`src/rtl/exc_pkg.sv`:
```
// exc_pkg: shared definitions for the exception request controller.
//   state_t      - controller FSM states (IDLE, REQ, SERVICE)
//   EST_*        - EStatus cause codes
//   N_IRQ_MAX    - largest supported number of external interrupt lines
package exc_pkg;

    localparam int N_IRQ_MAX = 8;

    typedef enum logic [1:0] {
        ST_IDLE    = 2'd0,
        ST_REQ     = 2'd1,
        ST_SERVICE = 2'd2
    } state_t;

    localparam logic [3:0] EST_NONE     = 4'h0;
    localparam logic [3:0] EST_BADOP    = 4'h1;
    localparam logic [3:0] EST_IRQ_BASE = 4'h8;

    // Cause code for an external line: IRQ i reports 4'h8 + i.
    function automatic logic [3:0] irq_code(input int idx);
        return EST_IRQ_BASE | 4'(idx);
    endfunction

endpackage

```
`src/rtl/exc_ctrl_irq_sync.sv`:
```
// irq_sync: brings one asynchronous interrupt line into the clk domain
// through two flops, then flags a rising edge for one cycle.
//   clk       in   system clock
//   reset     in   asynchronous active-low reset
//   irq_async in   raw external interrupt line
//   rise      out  one-cycle pulse after a synchronised 0->1 transition
module irq_sync (
    input  logic clk,
    input  logic reset,
    input  logic irq_async,
    output logic rise
);

    logic sync1_reg;
    logic sync2_reg;
    logic prev_reg;

    always_ff @(posedge clk or negedge reset) begin
        if (!reset) begin
            sync1_reg <= 1'b0;
            sync2_reg <= 1'b0;
            prev_reg  <= 1'b0;
        end else begin
            sync1_reg <= irq_async;
            sync2_reg <= sync1_reg;
            prev_reg  <= sync2_reg;
        end
    end

    // Only sync2 and its delayed copy are compared, so sync1 (possibly
    // metastable) never feeds logic directly.
    assign rise = sync2_reg & ~prev_reg;

endmodule

```
`src/rtl/exc_ctrl.sv`:
```
// exc_ctrl: initiating side of the Exc/ExcAck/ERet exception handshake.
// Collects external interrupt edges and the invalid-opcode flag into a
// pending register, picks the highest-priority selectable cause, raises Exc
// with the cause in EStatus, and blocks further requests until ERET.
//   clk        in   system clock
//   reset      in   asynchronous active-low reset
//   ExtIRQ     in   asynchronous external interrupt lines (rising edge = request)
//   IrqMask    in   1 = line masked (edges still latch pending)
//   BadOpcode  in   decoder invalid-instruction flag
//   ExcAck     in   exception unit has reached the vector
//   ERet       in   ERET retiring this cycle
//   Exc        out  exception request
//   EStatus    out  cause code of current/last request
//   InService  out  handler running
//   Pending    out  pending bits: [0] BadOpcode, [i+1] ExtIRQ[i]
module exc_ctrl
    import exc_pkg::*;
#(
    parameter int N_IRQ = 4
) (
    input  logic             clk,
    input  logic             reset,
    input  logic [N_IRQ-1:0] ExtIRQ,
    input  logic [N_IRQ-1:0] IrqMask,
    input  logic             BadOpcode,
    input  logic             ExcAck,
    input  logic             ERet,
    output logic             Exc,
    output logic [3:0]       EStatus,
    output logic             InService,
    output logic [N_IRQ:0]   Pending
);

    localparam int NP = N_IRQ + 1;

    state_t          state_reg, state_next;
    logic [3:0]      est_reg, est_next;
    logic [NP-1:0]   cause_reg, cause_next;    // one-hot pending bit of the request
    logic [NP-1:0]   pending_reg, pending_next;
    logic [N_IRQ-1:0] irq_rise;
    logic [NP-1:0]   selectable;
    logic [NP-1:0]   pend_clr;
    logic [3:0]      pick_code;
    logic [NP-1:0]   pick_onehot;

    genvar gi;
    generate
        for (gi = 0; gi < N_IRQ; gi++) begin : g_sync
            irq_sync u_sync (
                .clk       (clk),
                .reset     (reset),
                .irq_async (ExtIRQ[gi]),
                .rise      (irq_rise[gi])
            );
        end
    endgenerate

    // Bit 0 (invalid opcode) cannot be masked.
    assign selectable = pending_reg & {~IrqMask, 1'b1};

    // Priority: scan from the highest index down so the lowest set bit is
    // the last to overwrite, then let the invalid opcode override.
    always_comb begin
        pick_code   = EST_NONE;
        pick_onehot = '0;
        for (int i = N_IRQ; i >= 1; i--) begin
            if (selectable[i]) begin
                pick_code      = irq_code(i - 1);
                pick_onehot    = '0;
                pick_onehot[i] = 1'b1;
            end
        end
        if (selectable[0]) begin
            pick_code   = EST_BADOP;
            pick_onehot = '0;
            pick_onehot[0] = 1'b1;
        end
    end

    always_comb begin
        state_next = state_reg;
        est_next   = est_reg;
        cause_next = cause_reg;
        pend_clr   = '0;
        case (state_reg)
            ST_IDLE: begin
                if (|selectable) begin
                    state_next = ST_REQ;
                    est_next   = pick_code;
                    cause_next = pick_onehot;
                end
            end
            ST_REQ: begin
                // The request is held regardless of later mask changes.
                if (ExcAck) begin
                    pend_clr   = cause_reg;
                    state_next = ST_SERVICE;
                end
            end
            ST_SERVICE: begin
                if (ERet) begin
                    state_next = ST_IDLE;
                end
            end
            default: state_next = ST_IDLE;
        endcase
        // New events win over an acknowledge of the same bit.
        pending_next = (pending_reg & ~pend_clr) | {irq_rise, BadOpcode};
    end

    always_ff @(posedge clk or negedge reset) begin
        if (!reset) begin
            state_reg   <= ST_IDLE;
            est_reg     <= EST_NONE;
            cause_reg   <= '0;
            pending_reg <= '0;
        end else begin
            state_reg   <= state_next;
            est_reg     <= est_next;
            cause_reg   <= cause_next;
            pending_reg <= pending_next;
        end
    end

    assign Exc       = (state_reg == ST_REQ);
    assign InService = (state_reg == ST_SERVICE);
    assign EStatus   = est_reg;
    assign Pending   = pending_reg;

endmodule

```
`config.mk`:
```
export PLATFORM = asap7
export DESIGN_NAME = exc_ctrl
export DESIGN_NICKNAME = d
export VERILOG_FILES = /design/src/rtl/exc_pkg.sv /design/src/rtl/exc_ctrl_irq_sync.sv /design/src/rtl/exc_ctrl.sv
export SDC_FILE = /design/constraint.sdc
export NUM_CORES = 1
export LEC_CHECK = 0
export ABC_AREA = 1
export BUFFER_PORTS_ARGS = -buffer_cell BUFx2_ASAP7_75t_R
export CORE_ASPECT_RATIO = 1.5
export CORE_MARGIN = 2.5
export CORE_UTILIZATION = 45
export CORNER = TC
export CTS_BUF_LIST = BUFx4_ASAP7_75t_R BUFx8_ASAP7_75t_R BUFx16f_ASAP7_75t_R
export CTS_CLUSTER_DIAMETER = 30
export DETAILED_ROUTE_END_ITERATION = 8
export PLACE_DENSITY = 0.67
export SKIP_LAST_GASP = 1
export SYNTH_ARGS = -nofsm -noshare
export SYNTH_HDL_FRONTEND = slang
export SYNTH_HIERARCHICAL = 1
export SYNTH_MINIMUM_KEEP_SIZE = 0
export SYNTH_SLANG_ARGS = --single-unit
export TNS_END_PERCENT = 1
```
`constraint.sdc`:
```
# times in ps, capacitances in fF
create_clock -name clk -period 200 [get_ports clk]
set_input_delay 30 -clock clk [delete_from_list [all_inputs] [get_ports clk]]
set_output_delay 30 -clock clk [all_outputs]
set_load 1 [all_outputs]
```
==> run summary, run 1 <==
In this run the power spent charging and discharging nets is 0.0001845 W. For the highest attainable clock frequency, the log shows 4.474 GHz. For the count of H-tree levels built during CTS, the log shows 1. After routing the design area is 25.50 um^2. In this run the static leakage power is 17.32 nW. The largest individual stage delay along the critical path comes from the cell DFFASRHQNx1.

The final core utilization came out at 65.07%. The I/O pin count was 24; the area enclosed by the die boundary was 131.7 um^2. The first element of the critical path is state_reg[0].

The worst path buffer plus inverter count is 3, and the largest driver fanout on the critical path is 2. Type of the most critical hold path: in -> async. The flow ran to the end, but the final reports show violations. The minimum clock period after layout is 223.5 ps, and the critical path data arrival time is 193 ps. Headroom to the max-slew limit came out at 63.88%. In this run the tool buffered the top-level ports with 22 buffer cells.

The finished layout holds 261 standard cells, fillers aside. STA classifies the critical path endpoint as an output port. The max-cap check violation count came out at 0.

Walking the worst path, the cells encountered are INVx1 -> BUFx3 -> AND2x4 -> BUFx6f. Summing all placed instances gives a cell area of 23.69 um^2. The core region is 39.19 um^2. Synthesis instantiated 23 different standard cells from the library. The tools report the number of global-route vias before repair as 1297.

Worst-skew pair later-pin latency: 54 ps. In this run the horizontal extent of the chip is 10.24 um. The tools report the multi-input gate area in the final layout as 6.124 um^2. Once detail routing completed, the nets flagged for antenna violations numbered 0. The final count of pins violating max slew came out at 0. The buffer depth of the longest clock path was 2.

Fraction of layout cells with a size suffix above 1: 36.59%. The number of antenna diodes in the final layout is 0. On the worst path, the slowest cell contributes a delay of 65 ps.

Placed cell count: 240. The run gives 10.24 um^2 as the sequential cell area. TritonCTS built the clock tree. The internal power of the cells totals 0.0003062 W. The run gives 0 as the number of failing hold endpoints at the final stage. The average detailed-routed wire length per instance works out to 1.333 um.

For the number of cells produced by synthesis, the log shows 129. The share of synthesized area in the top cell type comes to 55.19%. The height of the chip is 12.86 um, and the depth of the worst register-to-register path is 6. Setup repair after global routing could not meet its margin everywhere. The tools report the yosys synthesis warning count as 36. The largest net degree at the start of global routing is 28, and the aggregate global-route resource usage is 3.497%.

By area the synthesized netlist is led by DFFASRHQNx1 (55%), INVx1 (5.7%), NAND2x1 (5.7%). For this run, the detailed router's first-pass iteration total came to 2. The cell sitting at the root of the clock tree is a BUFx4.

The critical path in this run is classified as reg -> out. The placement row count came out at 28. After global routing the overflow that remains totals 0. After detailed routing, the number of vias per cell comes to 4.659. The share of total power in the clock network came out at 15.3%. The worst register-to-register path ends at Pending[4].

The setup slack of the most critical reg-to-reg path came out at -13 ps. For the pin with the worst max-slew slack, the measured transition is 115.6 ps. The tools report the wire length reported by the detailed router as 348 um.

The share of the Yosys chip area taken by registers is 55.19%. The average instance in the mapped netlist occupies 0.1438 um^2. The maximum clock skew at final layout was 3.138 ps. The total power divided by cell area was 19240 nW/um^2; the total vias in the final route was 1216.

The proportion of power drawn by combinational gates is 48.0%. Across the VDD grid, the largest voltage drop is 9.743 mV. The category of the worst setup path launch point is a flip-flop. The first global-routing pass estimated 589 um of wire. The layout has 219 filler cells. The number of buffers created by CTS was 3. In this run, synthesis produced a sequential element count of 27. The fraction of the cycle the final worst path needs is 111.7%. For the setup slack after layout, the log shows -23.49 ps. The logs give 4.845 ps for the worst slack on hold paths and 0 for the detailed-route DRC error count.

The largest total area in the synthesized netlist belongs to DFFASRHQNx1. Routability-driven placement finished with a final weighted congestion of 0.5015. From synthesis to final layout, the design area changed by 37.50%.

The initial standard-cell utilization of the core came out at 47.32%. For the sequential cell fraction of total power, the log shows 36.7%. After the last flow step, the layout net total stands at 219.

After the first detailed-routing iteration, the DRC count stood at 4. The checks that failed: setup timing. The required time at the endpoint of the critical path was 170 ps; the clock sink total was 27. The origin of the critical flop-to-flop path was state_reg[0].

The synthesized netlist occupies a cell area of 18.55 um^2. Setup violations remaining at the end of the flow were counted as 18. After clock tree synthesis, the clock-pin slew on the worst setup and hold paths is 28 ps. The setup slack at placement is -10.40 ps, and the net switching share of the total power is 37.60%. In this design, the largest share of critical-path delay is due to flip-flops.

Detailed placement ended at an HPWL of 281.3 um.
[area by class of cell]
class / count / share of cell area (%)
Clock buffer: 3 / 1.201
Clock inverter: 1 / 0.2287
Inverter: 33 / 6.346
Multi-Input combinational cell: 59 / 24.01
Sequential cell: 27 / 40.14
Tap cell: 56 / 6.404
Tie cell: 28 / 4.803
Timing Repair Buffer: 54 / 16.87
[cell families after synthesis]
kind of cell / Yosys count / share of synthesized area [%]
buffers and inverters: 37 / 10.69
other: 6 / 1.415
DFF: 27 / 55.19
AOI/OAI and AO/OA: 23 / 13.60
and+or+nand+nor: 36 / 19.10
[synth_stat cells, drive strengths merged]
cell	count
INV	33
DFFASRHQN	27
NOR2	15
NAND2	12
AO21	9
OAI21	7
TIEHI	5
BUF	4
AND3	3
AOI21	3
AND2	2
OAI22	2
AND4	1
AOI211	1
NAND3	1
NOR3	1
OA21	1
OR2	1
TIELO	1
[repair_timing]
item / in CTS / in global routing
endpoints found under the hold margin: 34 / 0
endpoints found under the setup margin: 11 / 19
hold buffers: 13 / 0
gates resized for setup: 3 / 1
setup buffers: 2 / 2
[placed cells by master, fill, tap and decap left out, drive strengths merged, types with 3 or more instances in the layout]
cell type / Yosys / final
AOI21: 3 / 3
BUF: 4 / 57
DFFASRHQN: 27 / 27
AO21: 9 / 9
INV: 33 / 34
AND3: 3 / 3
NOR2: 15 / 15
NAND2: 12 / 12
OAI21: 7 / 7
TIEHI: 5 / 27
[how the worst max path moves through the flow]
stage                         endpoint  slack [ps]  cells past startpoint
after detailed placement  cause_reg[3]         -10                      6
after global placement    cause_reg[4]          -8                      6
after CTS                          Exc         -25                      4
after floorplan             EStatus[0]         -11                      6
final                              Exc         -23                      4
after global routing               Exc         -31                      4
[routing by layer]
metal | GRT usage (%) | part of all wire (%) | up-vias | wire length (um)
M1 | - | - | 500 | -
M7 | 0 | 0 | - | 0
M6 | 0 | 0 | 0 | 0
M3 | 7.596 | 54 | 48 | 187
M5 | 0.9783 | 2.3 | 0 | 8
M2 | 6.365 | 32 | 655 | 112
M4 | 1.955 | 11 | 13 | 39
[power by group through the flow]
stage               Combinational, W  Clock [W]  Sequential, W
floorplan                   0.000140          0       0.000187
global placement            0.000200          0       0.000185
detailed placement          0.000203          0       0.000185
CTS                         0.000227  0.0000774       0.000180
global route                0.000250  0.0000819       0.000182
finish                      0.000235  0.0000750       0.000180
[stage by stage]
step,setup TNS [ps],total power [W]
after floorplan,-41.82,0.0003274
after global placement,-20.35,0.0003852
after detailed placement,-24.71,0.0003881
after CTS,-151.6,0.0004851
after global routing,-322.7,0.0005132
final,-184.7,0.0004907
No activity file was read; power rests on OpenSTA's default activity.
==> run 2, diff against run 1 <==
PLACE_DENSITY = 0.64   (was 0.67)
clock period = 280 ps   (was 200 ps; I/O delays follow)
==> run 2 against run 1 <==
- the flow now finishes without violations
- sequential power shrank 27%
- core utilization down 5.2 points
- via count fell by 4.0%
- clock power decreased by 21%
- total power down 36%
- largest power group is now sequential cells
==> run summary, run 2 (synthesis gave the netlist of run 1 again) <==
The area growth from synthesis to layout is 26.41%. On the critical path, the stage with the largest delay is an instance of DFFASRHQNx1. Start-to-end type of the worst setup path: reg -> reg. The worst-skew pair later-pin latency is 54 ps, and the maximum clock skew at final layout is 2.720 ps.

Total vias in the final route: 1167. The fraction of layout cells with a size suffix above 1 works out to 28.57%. The tools report the terminating pin of the worst hold path as g_sync[0].u_sync/sync1_reg. After clock tree synthesis, the setup repair step added 0 buffers.

In this run the static leakage power is 14.26 nW. The number of global-route vias before repair is 1100. For this run, the share of the core covered by cells in the final layout is 59.82%.

TritonCTS built the clock tree. The most used cell along the critical path is NOR2x1. Of the available clock period, the critical path in the final layout requires 84.82%.

Origin of the critical flop-to-flop path: Pending[0]. The flow ran to the end, and the final reports show no timing, DRC or antenna violations. The highest attainable clock frequency was 4.211 GHz. The total iterations of the first detailed-routing run was 2.

The design draws 0.0003118 W. STA classifies the critical path startpoint as a flip-flop. The run gives 1 as the count of H-tree levels built during CTS.

Clock tree synthesis found a total of 27 sinks. The height of the chip was 12.86 um; the number of nets still failing antenna checks after routing was 0. Setup repair after global routing left no endpoint under its margin.

The tools report the net total in the final layout as 196. The worst min-delay path startpoint was ExtIRQ[0]. Along the worst hold path, the cell count comes to 2.

The tools report the required time at the endpoint of the critical path as 318 ps. During I/O placement, the number of pins put on the boundary was 24. Minimum clock period after layout: 237.5 ps. The largest driver fanout on the critical path is 7, and the final count of pins violating max slew is 0. The tightest min-delay check is of the in -> reg type.

For the summed negative setup slack over all endpoints, the log shows 0 ps. Global routing used 3.144% of the available tracks. The first routing iteration left 24 violations.

The headroom to the max-slew limit was 61.70%; the largest net degree at the start of global routing was 28. The detailed-route DRC error count was 0; the number of fill cells was 236. In the layout the commonest cells are BUFx2 (31), DFFASRHQNx1 (27), TIEHIx1 (27), INVx1 (24), NAND2x1 (12). The initial standard-cell utilization of the core came out at 47.32%. Setup violations remaining at the end of the flow were counted as 0.

The endpoint identified for the worst register-to-register timing path is EStatus[0]. Measured in cells, the most critical reg-to-reg path has a length of 5. For the number of failing hold endpoints at the final stage, the log shows 0.

The worst register-to-register path has a setup slack of 43 ps. Slew at the pin closest to its max-slew limit: 122.6 ps. The floorplan step set the die width to 10.24 um. Summed over all nets, the half-perimeter wirelength after detailed placement is 269 um.

For this design the ratio of total power to cell area is 13300 nW/um^2. For the area of the core, the log shows 39.19 um^2. Clock tree synthesis inserted a total of 3 buffers. The run gives 331 um as the wire length reported by the detailed router.

During placement, the flow inserted port buffers numbering 22. The via-per-instance ratio was 4.903; the placement row count was 28. For this run the aggregate overflow at the end of global routing stands at 0. The first global-routing pass estimated 534 um of wire. No sink is reached through more buffers than the 2 on the longest clock path.

On the worst path, the slowest cell contributes a delay of 85 ps. After clock tree synthesis, the repair step resized 0 gates. At the worst endpoint, the arrival time is 276 ps.

The die covers 131.7 um^2. Worst slack on hold paths: 1.610 ps. Walking the worst path, the cells encountered are INVx5 -> AND3x1 -> AOI21x1 -> NOR2x1 -> NOR2x1. The critical path endpoint category was a flip-flop. The CTS clock-pin slew for the worst setup and hold paths was 27 ps. The tools report the clock root buffer master as BUFx4.

The antenna diode count is 0, and the worst IR drop on VDD is 5.400 mV. The most common cell after layout, fill and taps aside is BUFx2. The average detailed-routed wire length per instance is 1.391 um. The tools report the max-cap check violation count as 0.

For the final RePlAce weighted congestion, the log shows 0.5004.
==> run 2: changes by cell type in the layout (fill, tap and decap cells not counted), sizes merged <==
cell  change
BUF      -22
INV       -1
==> run 2: worst max path at each step <==
stage | startpoint | end | slack [ps]
floorplan | Pending[0] | EStatus[0] | 69
global placement | Pending[0] | EStatus[0] | 49
detailed placement | Pending[0] | EStatus[0] | 43
CTS | Pending[0] | EStatus[0] | 41
global route | Pending[0] | EStatus[0] | 33
finish | Pending[0] | EStatus[0] | 43
==> run 2: critical path, delay by kind of cell, from the launching register on <==
kind	cells	cell delay [ps]
AND/OR/NAND/NOR	3	73
AO/OA/AOI/OAI	1	48
flip-flops	1	85
buffers and inverters	1	14
==> run 2: per-stage QoR <==
| step | instance area [um^2] | setup WS (ps) | cells |
|---|---|---|---|
| floorplan | 19.51 | 68.73 | 151 |
| global placement | 22.38 | 48.66 | 225 |
| detailed placement | 22.38 | 42.60 | 225 |
| CTS | 23.15 | 40.79 | 234 |
| global route | 23.44 | 33.42 | 238 |
| finish | 23.44 | 42.51 | 238 |
==> run 2: where the power goes <==
part / total, W / internal (W) / leakage, nW / switching (W)
clock network: 0.0000589 / 0.0000259 / 0.477 / 0.0000330
logic: 0.000121 / 0.0000446 / 8.97 / 0.0000762
registers: 0.000132 / 0.000119 / 4.82 / 0.0000135
==> run 2: area by class of cell <==
type,count,area [um^2],area share (%)
Sequential cell,27,10.24,43.66
Multi-Input combinational cell,59,6.065,25.87
Timing Repair Buffer,31,2.260,9.639
Tap cell,56,1.633,6.965
Inverter,33,1.618,6.903
Tie cell,28,1.225,5.224
Clock buffer,4,0.4082,1.741
==> run 2: timing repair <==
item,4_1_cts,5_1_grt
hold endpoints to repair,5,4
setup endpoints to repair,0,0
hold buffers,5,4
==> run 2: routing by layer <==
metal	routed length [um]	part of all wire (%)	track usage, %
M6	0	0	0
M3	157	47	5.817
M2	116	35	6.271
M4	42	13	2.112
M5	14	4.2	1.284
M7	0	0	0
==> run 3, diff against run 2 <==
PLACE_DENSITY = 0.67   (was 0.64)
clock period = 205 ps   (was 280 ps; I/O delays follow)
==> run 3 against run 2 <==
- the run now ends with setup timing unresolved
- combinational power rose by 79%
- clock skew rose by 0.19 ps
- first-iteration DRC count rose by 130%
- largest cell class unchanged
- largest power group is now combinational cells
- routed wire length rose by 5.4%
- sequential cell count did not move
- global-route usage rose by 0.39 points
- register-to-register slack got worse by 50 ps
- hold slack improved by 1.2 ps
- clock power rose by 36%
- final area rose by 7.7%
==> run summary, run 3 (synthesis gave the netlist of run 1 again) <==
The routed length on M2 was 120 um; the required time at the endpoint of the critical path was 174 ps. At the end of routability-driven placement, the weighted congestion stood at 0.4941. The tree built by TritonCTS fans out to 27 sinks.

The worst setup path is captured at an output port. The height of the chip is 12.86 um, and the antenna diode count is 0. The setup slack after layout was -9.740 ps. The flow ran to the end, but the final reports show violations. The final count of pins violating max slew came out at 0. The number of buffers created by CTS was 3; the area of the core was 39.19 um^2.

After detailed routing, the number of vias per cell comes to 4.751. In this run the tool buffered the top-level ports with 22 buffer cells. The worst pin sits at a relative slew slack of 61.79%. Wire segments on M4 add up to 33 um in the final route. The tools report the worst IR drop on VDD as 7.570 mV. For the total vias in the final route, the log shows 1221. Fraction of the cycle the final worst path needs: 104.8%.

The fraction of layout cells with a size suffix above 1 is 35.32%. The largest net degree at the start of global routing is 28, and the wire length reported by the detailed router is 349 um. The I/O pin count came out at 24. The tree is rooted in a BUFx4. The logs give 131.7 um^2 for the area enclosed by the die boundary and 184 ps for the critical path data arrival time.

The worst hold path belongs to the class in -> async. The first-pass GRT wire length was 591 um. The buffer depth of the longest clock path came out at 2. For this run, design rule violations remaining after detail routing come to 0.

Start-to-end type of the worst setup path: reg -> out. Most common cell after layout, fill and taps aside: BUFx2. Setup repair after global routing could not meet its margin everywhere. The slowest stage of the critical path belongs to the cell DFFASRHQNx1. Along the worst path, the maximum fanout reaches 3. The remaining global-route overflow was 0. Dividing total power by cell area gives a power density of 18700 nW/um^2.

For this run, the total global-route usage over all layers was measured as 3.535%. Slew at the pin closest to its max-slew limit: 122.3 ps. Across the run, the number of max-cap violations was 0. The summed negative setup slack over all endpoints was -74.90 ps; the final core utilization was 64.43%.

The final count of negative-setup-slack endpoints came out at 10. The static leakage was 17.16 nW. Cell type group with the largest total delay on the critical path: flip-flops. Once the floorplan was initialized, standard cells occupied 47.32% of the core. The worst path in the final design needs a cycle of 214.7 ps, including I/O delays and setup.

The stage delay of the slowest cell on the critical path is 66 ps, and the number of DRC markers after the initial detailed-route iteration is 55. The routed design uses 179 um of M3 wire. The filler cells instantiated in the layout total 225. The CTS clock-pin slew for the worst setup and hold paths is 27 ps, and the placed wire-length estimate after detailed placement is 280.2 um. The number of buffers and inverters on the critical path is 2. The initialized floorplan defines 28 standard-cell rows.

The final reports fail on setup timing. The layout-stage area growth over the synthesis result was 36.16%. The category of the worst setup path launch point is a flip-flop. Clock latency on the worst-skew pair, taken at its later pin, is 55 ps.

The number of failing hold endpoints at the final stage came out at 0. In the layout the commonest cells are BUFx2 (33), DFFASRHQNx1 (27), TIEHIx1 (27), INVx1 (24), BUFx3 (15). The maximum clock skew at final layout is 2.909 ps. Traced cell by cell, the critical path runs through BUFx3 -> AND2x4 -> BUFx6f. The die span in x is 10.24 um, and the total iterations of the first detailed-routing run is 4. TritonCTS built the clock tree. The net total in the final layout is 215.

The count of nets left with antenna violations once routing finished came out at 0. The number of global-route vias before repair is 1252. Static timing analysis puts the maximum clock frequency at 4.657 GHz. The count of H-tree levels built during CTS was 1; the average detailed-routed wire length per instance was 1.358 um.
run 3: stage by stage:
step | hold slack [ps] | instance area, um^2 | setup slack [ps] | power, W | cells
final | 2.789 | 25.25 | -9.740 | 0.0004723 | 257
after global routing | 4.167 | 25.25 | -17.78 | 0.0004933 | 257
after CTS | 6.134 | 25.24 | -9.802 | 0.0004751 | 257
after detailed placement | 36.27 | 23.52 | -5.460 | 0.0003732 | 238
after global placement | 36.24 | 23.52 | -3.822 | 0.0003713 | 238
after floorplan | 9.587 | 19.51 | -6.267 | 0.0003195 | 151
run 3: final timing paths:
path                                                 start                    endpoint  slack, ps  cells past startpoint
min in group clk                                 ExtIRQ[1]  g_sync[1].u_sync/sync1_reg          7                      3
worst max-delay path                          state_reg[1]                         Exc        -10                      3
worst max register to register                  Pending[0]                cause_reg[4]         -7                      6
worst min register to register  g_sync[0].u_sync/sync1_reg  g_sync[0].u_sync/sync2_reg         47                      1
worst min-delay path                                 reset                  EStatus[3]          3                      2
max in group asynchronous                            reset                cause_reg[0]        169                      2
run 3: layer usage:
metal | global-route usage (%) | part of all wire [%] | vias to the layer above
M3 | 7.299 | 51 | 39
M7 | 0 | 0 | -
M5 | 1.498 | 4.6 | 0
M1 | - | - | 492
M6 | 0 | 0 | 0
M2 | 6.566 | 34 | 677
M4 | 1.828 | 9.5 | 13
run 3: where the power goes:
part / switching [W] / total [W] / internal [W]
Sequential: 0.0000132 / 0.000175 / 0.000162
Combinational: 0.000119 / 0.000217 / 0.0000982
Clock: 0.0000449 / 0.0000803 / 0.0000354
Total: 0.000177 / 0.000472 / 0.000296
run 3: worst register-to-register path, stage by stage, from the launching register on:
cell and delay [ps]:
DFFASRHQNx1 77, BUFx3 30, OAI21x1 14, OR2x2 31, NOR2x1 15, OAI21x1 13, NAND2x1 16
run 3: repair_timing:
item	CTS	global route
hold buffers	13	0
endpoints found under the setup margin	10	13
resized for setup	5	1
setup buffers	2	0
hold endpoints to repair	34	0
run 3: area by class of cell:
type	instances	area [um^2]	share of cell area, %
sequential	27	10.24	40.53
multi-input combinational	59	6.124	24.25
timing repair buffer	50	4.010	15.88
tap	56	1.633	6.467
inverter	33	1.618	6.409
tie	28	1.225	4.850
clock buffer	4	0.4082	1.617
